==> src/rtl/uart_tx_fifo_if.sv <==
// rtl/uart_tx_fifo_if.sv - push and serial-line signal bundle for uart_tx_fifo
interface uart_tx_fifo_if #(
    parameter int DATA_BITS  = 8,
    parameter int FIFO_DEPTH = 8
);
    localparam int CW = $clog2(FIFO_DEPTH + 1);

    logic [DATA_BITS-1:0] Din;
    logic                 Din_Valid;
    logic                 Din_Ready;
    logic                 Serial_Out;
    logic                 UBusy;
    logic [CW-1:0]        Fifo_Count;
    logic                 Frame_Done;

    modport master (
        output Din, Din_Valid,
        input  Din_Ready, Serial_Out, UBusy, Fifo_Count, Frame_Done
    );

    modport slave (
        input  Din, Din_Valid,
        output Din_Ready, Serial_Out, UBusy, Fifo_Count, Frame_Done
    );
endinterface

==> src/rtl/uart_tx_fifo.sv <==
// rtl/uart_tx_fifo.sv - FIFO-buffered UART transmitter with configurable frame format
module uart_tx_fifo #(
    parameter int DATA_BITS    = 8,
    parameter int PARITY_MODE  = 1,
    parameter int STOP_BITS    = 1,
    parameter int CLKS_PER_BIT = 16,
    parameter int FIFO_DEPTH   = 8
) (
    input  logic          Clk,
    input  logic          Rst,
    uart_tx_fifo_if.slave bus
);
    localparam int CW = $clog2(FIFO_DEPTH + 1);
    localparam int PW = $clog2(FIFO_DEPTH);
    localparam int BW = $clog2(CLKS_PER_BIT);
    localparam int IW = 4;

    if (DATA_BITS < 5 || DATA_BITS > 9 || PARITY_MODE < 0 || PARITY_MODE > 2 ||
        STOP_BITS < 1 || STOP_BITS > 2 || CLKS_PER_BIT < 2 || FIFO_DEPTH < 2 ||
        (FIFO_DEPTH & (FIFO_DEPTH - 1)) != 0) begin : g_bad_params
        $error("uart_tx_fifo: parameter out of range");
    end

    typedef enum logic [2:0] {S_IDLE, S_START, S_DATA, S_PARITY, S_STOP} state_t;

    logic [DATA_BITS-1:0] mem_q [FIFO_DEPTH];
    logic [PW-1:0]        wr_ptr_q, rd_ptr_q;
    logic [CW-1:0]        count_q;

    state_t               state_q;
    logic [BW-1:0]        baud_q;
    logic [IW-1:0]        bit_q;
    logic [DATA_BITS-1:0] shift_q;
    logic                 par_q, serial_q, busy_q, done_q;

    logic                 ready, push, pop, nonempty, baud_end, last_stop;
    logic [DATA_BITS-1:0] head;
    logic                 head_par;

    assign ready     = (count_q != CW'(FIFO_DEPTH));
    assign push      = bus.Din_Valid && ready;
    assign nonempty  = (count_q != '0);
    assign head      = mem_q[rd_ptr_q];
    assign head_par  = (^head) ^ (PARITY_MODE == 2);
    assign baud_end  = (baud_q == BW'(CLKS_PER_BIT - 1));
    assign last_stop = (bit_q == IW'(STOP_BITS - 1));
    // Pop either from idle or at the very end of a frame so the next start bit follows with no gap.
    assign pop       = nonempty && ((state_q == S_IDLE) ||
                                    (state_q == S_STOP && baud_end && last_stop));

    always_ff @(posedge Clk) begin
        if (push) mem_q[wr_ptr_q] <= bus.Din;
    end

    always_ff @(posedge Clk or negedge Rst) begin
        if (!Rst) begin
            wr_ptr_q <= '0;
            rd_ptr_q <= '0;
            count_q  <= '0;
        end else begin
            if (push) wr_ptr_q <= wr_ptr_q + PW'(1);
            if (pop)  rd_ptr_q <= rd_ptr_q + PW'(1);
            if (push && !pop)      count_q <= count_q + CW'(1);
            else if (pop && !push) count_q <= count_q - CW'(1);
        end
    end

    always_ff @(posedge Clk or negedge Rst) begin
        if (!Rst) begin
            state_q  <= S_IDLE;
            baud_q   <= '0;
            bit_q    <= '0;
            shift_q  <= '0;
            par_q    <= 1'b0;
            serial_q <= 1'b1;
            busy_q   <= 1'b0;
            done_q   <= 1'b0;
        end else begin
            done_q <= 1'b0;
            baud_q <= baud_end ? '0 : baud_q + BW'(1);
            case (state_q)
                S_IDLE: begin
                    baud_q <= '0;
                    if (pop) begin
                        shift_q  <= head;
                        par_q    <= head_par;
                        serial_q <= 1'b0;
                        busy_q   <= 1'b1;
                        state_q  <= S_START;
                    end
                end
                S_START: begin
                    if (baud_end) begin
                        bit_q    <= '0;
                        serial_q <= shift_q[0];
                        state_q  <= S_DATA;
                    end
                end
                S_DATA: begin
                    if (baud_end) begin
                        if (bit_q == IW'(DATA_BITS - 1)) begin
                            bit_q <= '0;
                            if (PARITY_MODE != 0) begin
                                serial_q <= par_q;
                                state_q  <= S_PARITY;
                            end else begin
                                serial_q <= 1'b1;
                                state_q  <= S_STOP;
                            end
                        end else begin
                            shift_q  <= shift_q >> 1;
                            serial_q <= shift_q[1];
                            bit_q    <= bit_q + IW'(1);
                        end
                    end
                end
                S_PARITY: begin
                    if (baud_end) begin
                        bit_q    <= '0;
                        serial_q <= 1'b1;
                        state_q  <= S_STOP;
                    end
                end
                S_STOP: begin
                    // Registered pulse: raise it one cycle early so it lands in the final stop cycle.
                    if (last_stop && baud_q == BW'(CLKS_PER_BIT - 2)) done_q <= 1'b1;
                    if (baud_end) begin
                        if (last_stop) begin
                            bit_q <= '0;
                            if (pop) begin
                                shift_q  <= head;
                                par_q    <= head_par;
                                serial_q <= 1'b0;
                                state_q  <= S_START;
                            end else begin
                                busy_q  <= 1'b0;
                                state_q <= S_IDLE;
                            end
                        end else begin
                            bit_q <= bit_q + IW'(1);
                        end
                    end
                end
                default: state_q <= S_IDLE;
            endcase
        end
    end

    assign bus.Din_Ready  = ready;
    assign bus.Serial_Out = serial_q;
    assign bus.UBusy      = busy_q;
    assign bus.Fifo_Count = count_q;
    assign bus.Frame_Done = done_q;
endmodule
==> src/flat_wrapper.sv <==
// flat-port wrapper written by rule: the top's interface ports become plain ports
module uart_tx_fifo_flat 
#(
    parameter int DATA_BITS    = 8,
    parameter int PARITY_MODE  = 1,
    parameter int STOP_BITS    = 1,
    parameter int CLKS_PER_BIT = 16,
    parameter int FIFO_DEPTH   = 8
)
  (Clk, Rst, bus_Din, bus_Din_Valid, bus_Din_Ready, bus_Serial_Out, bus_UBusy, bus_Fifo_Count, bus_Frame_Done);
  uart_tx_fifo_if #(.DATA_BITS(DATA_BITS), .FIFO_DEPTH(FIFO_DEPTH)) bus_i ();
  input  logic Clk;
  input  logic Rst;
  input wire logic [$bits(bus_i.Din)-1:0] bus_Din;
  input wire logic [$bits(bus_i.Din_Valid)-1:0] bus_Din_Valid;
  output wire logic [$bits(bus_i.Din_Ready)-1:0] bus_Din_Ready;
  output wire logic [$bits(bus_i.Serial_Out)-1:0] bus_Serial_Out;
  output wire logic [$bits(bus_i.UBusy)-1:0] bus_UBusy;
  output wire logic [$bits(bus_i.Fifo_Count)-1:0] bus_Fifo_Count;
  output wire logic [$bits(bus_i.Frame_Done)-1:0] bus_Frame_Done;
  assign bus_i.Din = bus_Din;
  assign bus_i.Din_Valid = bus_Din_Valid;
  assign bus_Din_Ready = bus_i.Din_Ready;
  assign bus_Serial_Out = bus_i.Serial_Out;
  assign bus_UBusy = bus_i.UBusy;
  assign bus_Fifo_Count = bus_i.Fifo_Count;
  assign bus_Frame_Done = bus_i.Frame_Done;
  uart_tx_fifo #(.DATA_BITS(DATA_BITS), .PARITY_MODE(PARITY_MODE), .STOP_BITS(STOP_BITS), .CLKS_PER_BIT(CLKS_PER_BIT), .FIFO_DEPTH(FIFO_DEPTH)) u_core (.Clk(Clk), .Rst(Rst), .bus(bus_i));
endmodule
==> config.mk <==
export PLATFORM = asap7
export DESIGN_NAME = uart_tx_fifo_flat
export DESIGN_NICKNAME = d
export VERILOG_FILES = /design/src/rtl/uart_tx_fifo_if.sv /design/src/rtl/uart_tx_fifo.sv /design/src/flat_wrapper.sv
export SDC_FILE = /design/constraint.sdc
export NUM_CORES = 1
export LEC_CHECK = 0
export BUFFER_PORTS_ARGS = -buffer_cell BUFx2_ASAP7_75t_R
export CAP_MARGIN = 10
export CORE_UTILIZATION = 45
export CORNER = WC
export DETAILED_ROUTE_END_ITERATION = 10
export SETUP_SLACK_MARGIN = 20.0
export SLEW_MARGIN = 5
export SYNTH_ARGS = -nofsm -noshare
export SYNTH_HDL_FRONTEND = slang
export SYNTH_SLANG_ARGS = --single-unit
==> constraint.sdc <==
# times in ps, capacitances in fF
create_clock -name Clk -period 879 [get_ports Clk]
set_input_delay 87.9 -clock Clk [delete_from_list [all_inputs] [get_ports Clk]]
set_output_delay 87.9 -clock Clk [all_outputs]
set_load 2 [all_outputs]
=== Yosys cells after proc, flatten, opt, wreduce, memory -nomap -nowiden ===
Memory sizes are Yosys's and may differ from the RTL's.
Cells that the tools add are included.

* Output and inout bits: 8
* Register bits after elaboration: 33
* Input port bits: 11
* Logic and storage cells: 108
* RAM bits: 64
* Memories: 1

{| class="wikitable"
|+ Memory list
! memory !! words !! bits a word !! read ports !! clocked after memory_dff !! write ports !! line !! text
|-
| u_core.mem_q || 8 || 8 || 1 || 0 || 1 || uart_tx_fifo.sv:26 || <nowiki>logic [DATA_BITS-1:0] mem_q [FIFO_DEPTH];</nowiki>
|}

* Equality and inequality tests: 18
* Reductions and logical operators: 26
* Add/subtract/negate cells: 6
* Muxes and demuxes: 46

{| class="wikitable"
|+ Operators by type and width
! cell !! number
|-
| two-way mux 8 bit || 5
|-
| two-way mux 4 bit || 9
|-
| one-hot mux 8 bit (3 select lines) || 1
|-
| two-way mux 3 bit || 7
|-
| two-way mux 1 bit || 19
|-
| != test 2 x 1 -> 1 bit (second input constant) || 8
|-
| one-hot mux 3 bit (5 select lines) || 1
|-
| adder 4 x 1 -> 4 bit (second input constant) || 3
|-
| one-hot mux 4 bit (3 select lines) || 1
|-
| AND reduction 5 bit || 2
|-
| equality test 4 bit (second input constant) || 2
|-
| parity 8 bit || 1
|-
| logical AND 1 bit || 7
|-
| AND reduction 7 bit || 1
|-
| adder 3 x 1 -> 3 bit (second input constant) || 2
|-
| equality test 3 x 2 -> 1 bit (second input constant) || 2
|-
| AND reduction 6 bit || 1
|-
| nonzero test 3 bit || 2
|-
| one-hot mux 1 bit (5 select lines) || 1
|-
| nonzero test 5 bit || 1
|-
| equality test 4 x 3 -> 1 bit (second input constant) || 1
|-
| logical NOT 4 bit || 1
|-
| != test 2 bit (second input constant) || 2
|-
| != test 4 bit (second input constant) || 1
|-
| 12 further kinds || 15
|}

=== Depth between registers and ports, before layout ===
Gate-level depths: netlist (run 1).

* Depth after elaboration: 9
* Depth in mapped cells: 9
* Mapped depth without buffers: 9

=== Worst setup path after synthesis (run 1) ===
Ideal clock, no wire load.

* Kind: reg2reg
* From: register u_core.rd_ptr_q[0]
* To: register u_core.par_q
* Buffers on the path: 1
* Setup time: 34.1 ps
* Data required time: 844.9 ps
* Path slack: 355.6 ps
* Arrival time: 489.3 ps
* Stages on the path, launching flop included: 10
* Period minus slack after synthesis: 523.4 ps
* Cells stage by stage: DFFASRHQNx1 BUFx3 AND2x2 AO21x1 OR3x1 OA211x2 XOR2x2 XNOR2x1 XNOR2x1 OA21x2

* Cells in the longest elaborated chain, start to end: 6

{| class="wikitable"
|+ RTL lines
! item !! line !! text
|-
| start: declaration || uart_tx_fifo.sv:27 || <nowiki>logic [PW-1:0] wr_ptr_q, rd_ptr_q;</nowiki>
|-
| start signal: assignment || uart_tx_fifo.sv:62 || <nowiki>if (pop) rd_ptr_q <= rd_ptr_q + PW'(1);</nowiki>
|-
| memory (8 x 8 bit) (*) || -- ||
|-
| parity 8 bit (*) || uart_tx_fifo.sv:44 || <nowiki>assign head_par = (^head) ^ (PARITY_MODE == 2);</nowiki>
|-
| two-way mux 1 bit (*) || uart_tx_fifo.sv:84, uart_tx_fifo.sv:130 ||
|-
| two-way mux 1 bit || uart_tx_fifo.sv:128 || <nowiki>if (last_stop) begin</nowiki>
|-
| two-way mux 1 bit || uart_tx_fifo.sv:127 || <nowiki>if (baud_end) begin</nowiki>
|-
| one-hot mux 1 bit (2 select lines) (*) || uart_tx_fifo.sv:81 || <nowiki>case (state_q)</nowiki>
|-
| end signal: assignment || uart_tx_fifo.sv:86 || <nowiki>par_q <= head_par;</nowiki>
|-
| end signal: assignment || uart_tx_fifo.sv:132 || <nowiki>par_q <= head_par;</nowiki>
|-
| end: declaration || uart_tx_fifo.sv:34 || <nowiki>logic par_q, serial_q, busy_q, done_q;</nowiki>
|}

Every way passes the cells marked *; elsewhere a longest branch is shown, timed or not. The select of a mux whose other input is x is not followed.
A chain may end at the register's enable or synchronous reset.

=== Worst setup path after layout (run 1) ===
Ends and elaborated chain as after synthesis.

==> impl_results.md, run 1 <==
- Status: completed
- Worst-Skew Late Latency: approximately 100 ps
- Share of cells above drive strength 1: between 20% and 30%
- Most frequent cells in the layout: 109 x AO21x1, 77 x NOR2x1, 64 x DFFHQNx1
- DRT antenna net count: 0
- Power per Cell Area: ~5500 mW/mm²
- Maximum number of pins on one net before global-route repair: 34
- Critical path origin: u_core.rd_ptr_q[0]
- Max-slew violations: 0
- Clock slew at reported path FFs: between 50 and 60 ps
- Dpl cells: 618
- Synth top area share: between 20% and 30%
- Setup TNS: 0 ps
- Setup bufs post-CTS: 0
- First-pass GRT wire length: around 2000 µm
- Worst R2R Start: u_core.rd_ptr_q[0]
- Maximum clock frequency: between 1500 and 2000 MHz
- Unrepaired setup endpoints after global routing: false
- Required time of the critical path: 952 ps
- Dpl hpwl: ~820 µm
- Die width: roughly 14 µm
- Clock Tree Root: BUFx4
- Number of port buffers: 18
- CP startpoint kind: register
- Hold WC Path Type: input pin to asynchronous set/reset pin
- Drt pass-1 iters: 4
- CTS Buf Count: 9
- Row count: 45
- Synth top area cells: DFFHQNx1 27%, DFFASRHQNx1 18%, AO21x1 14%, NOR2x1 9.7%, AND2x2 5.1%
- Leakage power: 821 nW
- Setup CP Type: register to register
- Final Cycle Share: about two thirds
- Die area: 207 µm²
- Syn. warnings: 1
- Core area: between 150 and 200 µm²
- Worst Skew: a little under 9 ps
- GR Overflow Total: 0
- Sequential element share of the synthesized area: 45.0%
- Top Ports: 19
- DRC viols: 0
- WL/cell: 1.95 µm
- Vias post-DR: between 4,000 and 5,000
- Layout Cells excl Fill: between 600 and 700
- GR Util All Layers: 7.45%
- Max Cap Viol: 0
- H-tree levels: 3
- Filler instances: roughly 800
- Setup violators final: 0
- Worst rel slew slack: between 10% and 20%
- Slew @ Worst Pin: around 260 ps
- Hold_buf cts: 0
- Clock Sinks: 97
- Starting Density: 46.1%
- Iter 0 DRT Violations: between 60 and 70
- Tmin final: just under 600 ps
- Yosys top cell by area: DFFHQNx1
- Syn_area_per_cell: between 0.1 and 0.15 µm²
- Commonest non-fill, non-tap cell in the layout: AO21x1
- Placer Congestion: around 0.53
- Yosys reg bits: 97
- # resized after CTS: 0
- Die height: between 10 and 15 µm
- Area Overhead vs Synth: 7.94%
- Crit. End Element: register
- Final net count: between 500 and 600
- Diodes inserted: 0
- CTS tree: built
- Crit path max fanout: 32
- VDD IR-drop max: about 1.2 mV
- Synth Cell Area: between 60 and 70 µm²
- DR vias/cell: roughly 6.9
- Synth cell types: 31
- Longest Clk Path Bufs: 2
- Final hold viol count: 0
- Vias in the first global route: 4,027
- Post-Syn Instances: just over 500
- Crit path DAT: about 660 ps
- Final Routed Wirelength: 1230 µm
-- flip-flops by register name (all words and copies together), names as in the netlist, 3 cells and up --
| signal | flops |
|---|---|
| u_core.baud_q | 4 |
| u_core.bit_q | 4 |
| u_core.bus.Fifo_Count | 4 |
| u_core.mem_q | 64 |
| u_core.rd_ptr_q | 3 |
| u_core.shift_q | 8 |
| u_core.state_q | 3 |
| u_core.wr_ptr_q | 3 |
-- report_power, final --
group | switching, mW | total, mW | internal, mW
Combinational | 0.0616 | 0.148 | 0.0855
Sequential | 0.0276 | 0.194 | 0.166
Clock | 0.0394 | 0.0671 | 0.0276
Total | 0.129 | 0.409 | 0.279
-- kinds of logic after synthesis --
| logic type | Yosys count | share of synthesized area [%] |
|---|---|---|
| adder cells (fa/ha/maj) | 1 | 0.295 |
| AND/OR/NAND/NOR | 179 | 23.0 |
| XOR/XNOR | 17 | 4.06 |
| AO/OA/AOI/OAI | 160 | 22.7 |
| buffers and inverters | 52 | 4.84 |
| other | 1 | 0.0632 |
| flip-flops | 97 | 45.0 |
-- final cells by class --
class | count | area (µm²) | area share (%)
multi-input cells | 357 | 34.7 | 46.4
flip-flops and latches | 97 | 31.2 | 41.7
well taps | 90 | 2.62 | 3.51
tie cells | 33 | 1.44 | 1.93
repair buffers | 19 | 1.39 | 1.85
clock buffers | 10 | 1.36 | 1.81
clock inverters | 6 | 1.09 | 1.46
inverters | 22 | 0.991 | 1.33
-- worst paths after layout --
| path | to | slack (ps) | cells past startpoint |
|---|---|---|---|
| worst min-delay path | u_core.bit_q[1] | 23 | 1 |
| worst min register to register | u_core.shift_q[3] | 81 | 1 |
| worst max register to register | u_core.par_q | 287 | 9 |
| min in group Clk | u_core.mem_q[5][0] | 27 | 2 |
| worst max-delay path | u_core.par_q | 287 | 9 |
| max in group asynchronous | u_core.bus.Serial_Out | 754 | 1 |
-- routing by layer --
layer  vias to the layer above  global-route usage, %  wire length, µm
M1                        1724                      -                -
M2                        2463                   18.1              551
M3                         169                   14.3              574
M4                          27                   1.55               77
M5                           0                   2.49               30
M6                           0                      0                0
M7                           -                      0                0
-- critical path, cell delays in order, from the launching register on --
cell and delay, ps:
DFFASRHQNx1 119, BUFx2 98, AND2x2 58, AO21x1 33
OA22x2 39, OA211x2 60, XOR2x2 54, XNOR2x1 35
XNOR2x1 36, OA21x2 32
-- synthesized netlist by cell type (all sizes together) --
| cell type | number |
|---|---|
| AND2 | 40 |
| AND3 | 8 |
| AND4 | 7 |
| AND5 | 1 |
| AO21 | 109 |
| AO22 | 1 |
| AO221 | 2 |
| AO32 | 2 |
| AOI21 | 10 |
| BUF | 30 |
| DFFASRHQN | 33 |
| DFFHQN | 64 |
| FA | 1 |
| INV | 22 |
| NAND2 | 17 |
| NOR2 | 77 |
| OA21 | 7 |
| OA211 | 15 |
| OA22 | 8 |
| OAI21 | 5 |
| OAI22 | 1 |
| OR2 | 13 |
| OR3 | 15 |
| OR4 | 1 |
| TIEHI | 1 |
| XNOR2 | 16 |
| XOR2 | 1 |
-- per-stage QoR --
step	area (µm²)	utilization (%)	hold WS, ps	total power [mW]	setup slack (ps)
4_1_cts	74.7	49.7	25.9	0.410	284
3_3_place_gp	72.3	48.1	80.9	0.345	296
5_1_grt	74.7	49.7	22.2	0.423	267
2_1_floorplan	70.6	-	45.1	0.330	356
6_report	74.7	49.7	22.8	0.409	287
3_5_place_dp	72.3	48.1	82.7	0.345	289
Note: power is estimated with default switching activity, not from simulation.
==> run 2: changes to the inputs <==
ABC_AREA = 1   (was not set)
clock period = 550 ps   (was 879 ps; I/O delays follow)
==> run 2 against run 1 <==
Critical endpoint is now u_core.bus.Fifo_Count[1]. Flip-flop and latch count unchanged. Core utilization decreased by 1.3 points. Critical path type unchanged. Largest cell class unchanged. Clock skew decreased by 1.7 ps. Non-clock buffer count increased by 29. First-iteration DRC count increased by 58%. Critical path depth unchanged. Total power increased by 61%. Via count increased by 2.9%.
==> impl_results.md, run 2 <==
- Die height: 15.0 µm (was 14.4 µm)
- Yosys top cell by area: DFFHQNx1 (unchanged)
- Adder-cell share of the synthesized area: 0.266% (was 0.295%)
- Post-Syn Instances: 562 (was 507)
- Area Overhead vs Synth: 6.62% (was 7.94%)
- Setup violators final: 0 (unchanged)
- CP Buf/Inv Count: 1 (unchanged)
- Maximum number of pins on one net before global-route repair: 34 (unchanged)
- Synth top area share: 24.4% (was 27.0%)
- Setup TNS: 0 ps (unchanged)
- CTS tree: built (unchanged)
- Syn_area_per_cell: 0.136 µm² (was 0.137 µm²)
- Row count: 48 (was 45)
- Required time of the critical path: 619 ps (was 952 ps)
- Dominant synthesized flop cell: DFFHQNx1 (unchanged)
- Slew @ Worst Pin: 239 ps (was 258 ps)
- Die width: 15.0 µm (was 14.4 µm)
- Synth Cell Area: 76.6 µm² (was 69.2 µm²)
- Top Ports: 19 (unchanged)
- Share of cells above drive strength 1: 22.3% (was 24.4%)
- GR Util All Layers: 7.03% (was 7.45%)
- Crit. End Element: register (unchanged)
- Final Cycle Share: 93.8% (was 67.3%)
- Post-placement cell area: 79.6 µm² (was 72.3 µm²)
- Diodes inserted: 0 (unchanged)
- VDD IR-drop max: 1.90 mV (was 1.21 mV)
- Max Cap Viol: 0 (unchanged)
- Sequential element share of the synthesized area: 40.7% (was 45.0%)
- Number of port buffers: 18 (unchanged)
- WL M3: 614 µm (was 574 µm)
- Register bank with the most flops: u_core.mem_q (unchanged)
- Leakage power: 895 nW (was 821 nW)
- Die area: 226 µm² (was 207 µm²)
- DRC viols: 0 (unchanged)
- Maximum clock frequency: 1940 MHz (was 1690 MHz)
- Worst rel slew slack: 25.4% (was 19.4%)
- Synth async-reset ratio: 34.0% (unchanged)
- Compound-Gate Fraction of Synth Area: 21.1% (was 22.7%)
- GR Overflow Total: 0 (unchanged)
- Synth cell types: 38 (was 31)
- Vias in the first global route: 4,291 (was 4,027)
- Commonest non-fill, non-tap cell in the layout: NOR2x1 (was AO21x1)
- Core area: 169 µm² (was 150 µm²)
- Max-slew violations: 0 (unchanged)
- Top-count cell post-synth: NOR2x1 (was AO21x1)
- M3 usage: 14.2% (was 14.3%)
- Final net count: 632 (was 551)
- Worst path max stage delay: 129 ps (was 119 ps)
- Clock Sinks: 97 (unchanged)
- Syn. warnings: 1 (unchanged)
- Tmin final: 516 ps (was 592 ps)
- Vias post-DR: 4,510 (was 4,383)
- Status: completed (unchanged)
- CP startpoint kind: register (unchanged)
- Power per Cell Area: 8030 mW/mm² (was 5470 mW/mm²)
- Final instance area: 81.7 µm² (was 74.7 µm²)
- DRT M2 WL: 525 µm (was 551 µm)
- Most frequent cells in the layout: 112 x NOR2x1, 74 x AO21x1, 64 x DFFHQNx1 (was 109 x AO21x1, 77 x NOR2x1, 64 x DFFHQNx1)
- Simple-gate share of the synthesized area: 26.0% (was 23.0%)
- Dpl hpwl: 872 µm (was 817 µm)
- Crit path DAT: 585 ps (was 665 ps)
- Grt M2 use: 16.0% (was 18.1%)
- CP cell instances: NAND2x2 -> NOR2x2 -> INVx4 -> NAND2x2 -> NAND3x2 -> NAND2x2 -> FAx1 -> NAND2x1 -> OA21x2 (was BUFx2 -> AND2x2 -> AO21x1 -> OA22x2 -> OA211x2 -> XOR2x2 -> XNOR2x1 -> XNOR2x1 -> OA21x2)
- Final WS setup: 34.2 ps (was 287 ps)
- WL/cell: 1.72 µm (was 1.95 µm)
- Worst R2R Start: u_core.state_q[0] (was u_core.rd_ptr_q[0])
- Crit path max fanout: 7 (was 32)
- Placer Congestion: 0.538 (was 0.527)
- Clock Tree Root: BUFx4 (unchanged)
- Largest family of logic cells by synthesized area: simple AND/OR/NAND/NOR gates (unchanged)
- Longest Clk Path Bufs: 2 (unchanged)
- Max FFs per register: 64 (unchanged)
- Final Routed Wirelength: 1240 µm (was 1230 µm)
- Setup CP Type: register to register (unchanged)
- Synth top area cells: DFFHQNx1 24%, DFFASRHQNx1 16%, NOR2x1 13%, AO21x1 8.4%, AOI21x1 6.1% (was DFFHQNx1 27%, DFFASRHQNx1 18%, AO21x1 14%, NOR2x1 9.7%, AND2x2 5.1%)
- Xor and xnor fraction of the mapped netlist area: 3.43% (was 4.06%)
- Worst Skew: 7.20 ps (was 8.91 ps)
- Post-Place Worst Slack: 34.6 ps (was 289 ps)
- Unrepaired setup endpoints after global routing: false (unchanged)
- Clock slew at reported path FFs: 40 ps (was 51 ps)
- # resized after CTS: 0 (unchanged)
- PnR Total Power: 656 µW (was 409 µW)
- Starting Density: 45.4% (was 46.1%)
- Largest regs: u_core.mem_q: 64 flops, u_core.shift_q: 8 flops (unchanged)
- Iter 0 DRT Violations: 106 (was 67)
- Critical path origin: u_core.state_q[0] (was u_core.rd_ptr_q[0])
- DRT antenna net count: 0 (unchanged)
- Yosys reg bits: 97 (unchanged)
- Routed wl M4: 65 µm (was 77 µm)
- H-tree levels: 3 (unchanged)
- Final hold viol count: 0 (unchanged)
- Slowest-stage cell, CP: DFFASRHQNx1 (unchanged)
- Drt pass-1 iters: 4 (unchanged)
- CTS Buf Count: 9 (unchanged)
- Worst-Skew Late Latency: 96 ps (was 100 ps)
- Crit path top cell by count: NAND2x2 (was XNOR2x1)
- Grt peak-use layer: M2 (unchanged)
- Critical path's top delay family: simple AND/OR/NAND/NOR gates (was compound AO/OA/AOI/OAI gates)
- Top cells by count, synth: 112 x NOR2x1, 74 x AO21x1, 64 x DFFHQNx1, 46 x NAND2x1, 40 x AOI21x1 (was 109 x AO21x1, 77 x NOR2x1, 64 x DFFHQNx1, 40 x AND2x2, 33 x DFFASRHQNx1)
- DR vias/cell: 6.26 (was 6.91)
- First-pass GRT wire length: 2050 µm (was 1980 µm)
- GR Layer Usage M4: 1.67% (was 1.55%)
- Hold WC Path Type: input pin to asynchronous set/reset pin (unchanged)
[run 2: cell type report]
type	instances	area, µm²
clock buffers	13	1.25
clock inverters	2	0.117
fillers	877	87.0
inverters	47	2.29
multi-input cells	384	38.9
flip-flops and latches	97	31.2
well taps	96	2.80
tie cells	33	1.44
repair buffers	48	3.70
[run 2: per-layer routing]
layer | vias to the layer above | part of all wire, %
M5 | 0 | 2.3
M6 | 0 | 0
M7 | - | 0
M1 | 1867 | -
M3 | 126 | 50
M4 | 31 | 5.3
M2 | 2486 | 43
[run 2: what timing repair did]
action	CTS	global route
endpoints found under the setup margin	0	1
setup buffers	0	2
hold buffers	1	7
endpoints found under the hold margin	7	41
[run 2: final timing paths]
path,slack [ps],to,cells after the start
worst max-delay path,34,u_core.bus.Fifo_Count[1],9
worst min-delay path,0.4,u_core.shift_q[6],1
worst max register to register,34,u_core.bus.Fifo_Count[1],9
worst min register to register,87,u_core.bus.UBusy,1
max in group asynchronous,444,u_core.bus.Serial_Out,1
min in group Clk,29,u_core.mem_q[4][2],3
[run 2: cells by family (layout without fill, tap and decap cells)]
group | after synthesis | after routing
and+or+nand+nor | 208 | 208
AOI/OAI and AO/OA | 159 | 159
DFF | 97 | 97
buffers and inverters | 80 | 110
xor gates and xnor gates | 16 | 16
adders and majority gates | 1 | 1
other | 1 | 33
[run 2: per-stage QoR]
step	hold WS [ps]	util, %	std cells
after detailed placement	86.5	47.2	695
after CTS	0.0880	48.0	711
after global placement	86.3	47.2	695
final	0.394	48.4	720
after global routing	0.161	48.4	720
after floorplan	12.2	-	594
[run 2: power by group]
part	switching [mW]	total, mW	internal, mW
clock	0.0508	0.0816	0.0307
combinational	0.121	0.257	0.136
sequential	0.0531	0.317	0.264
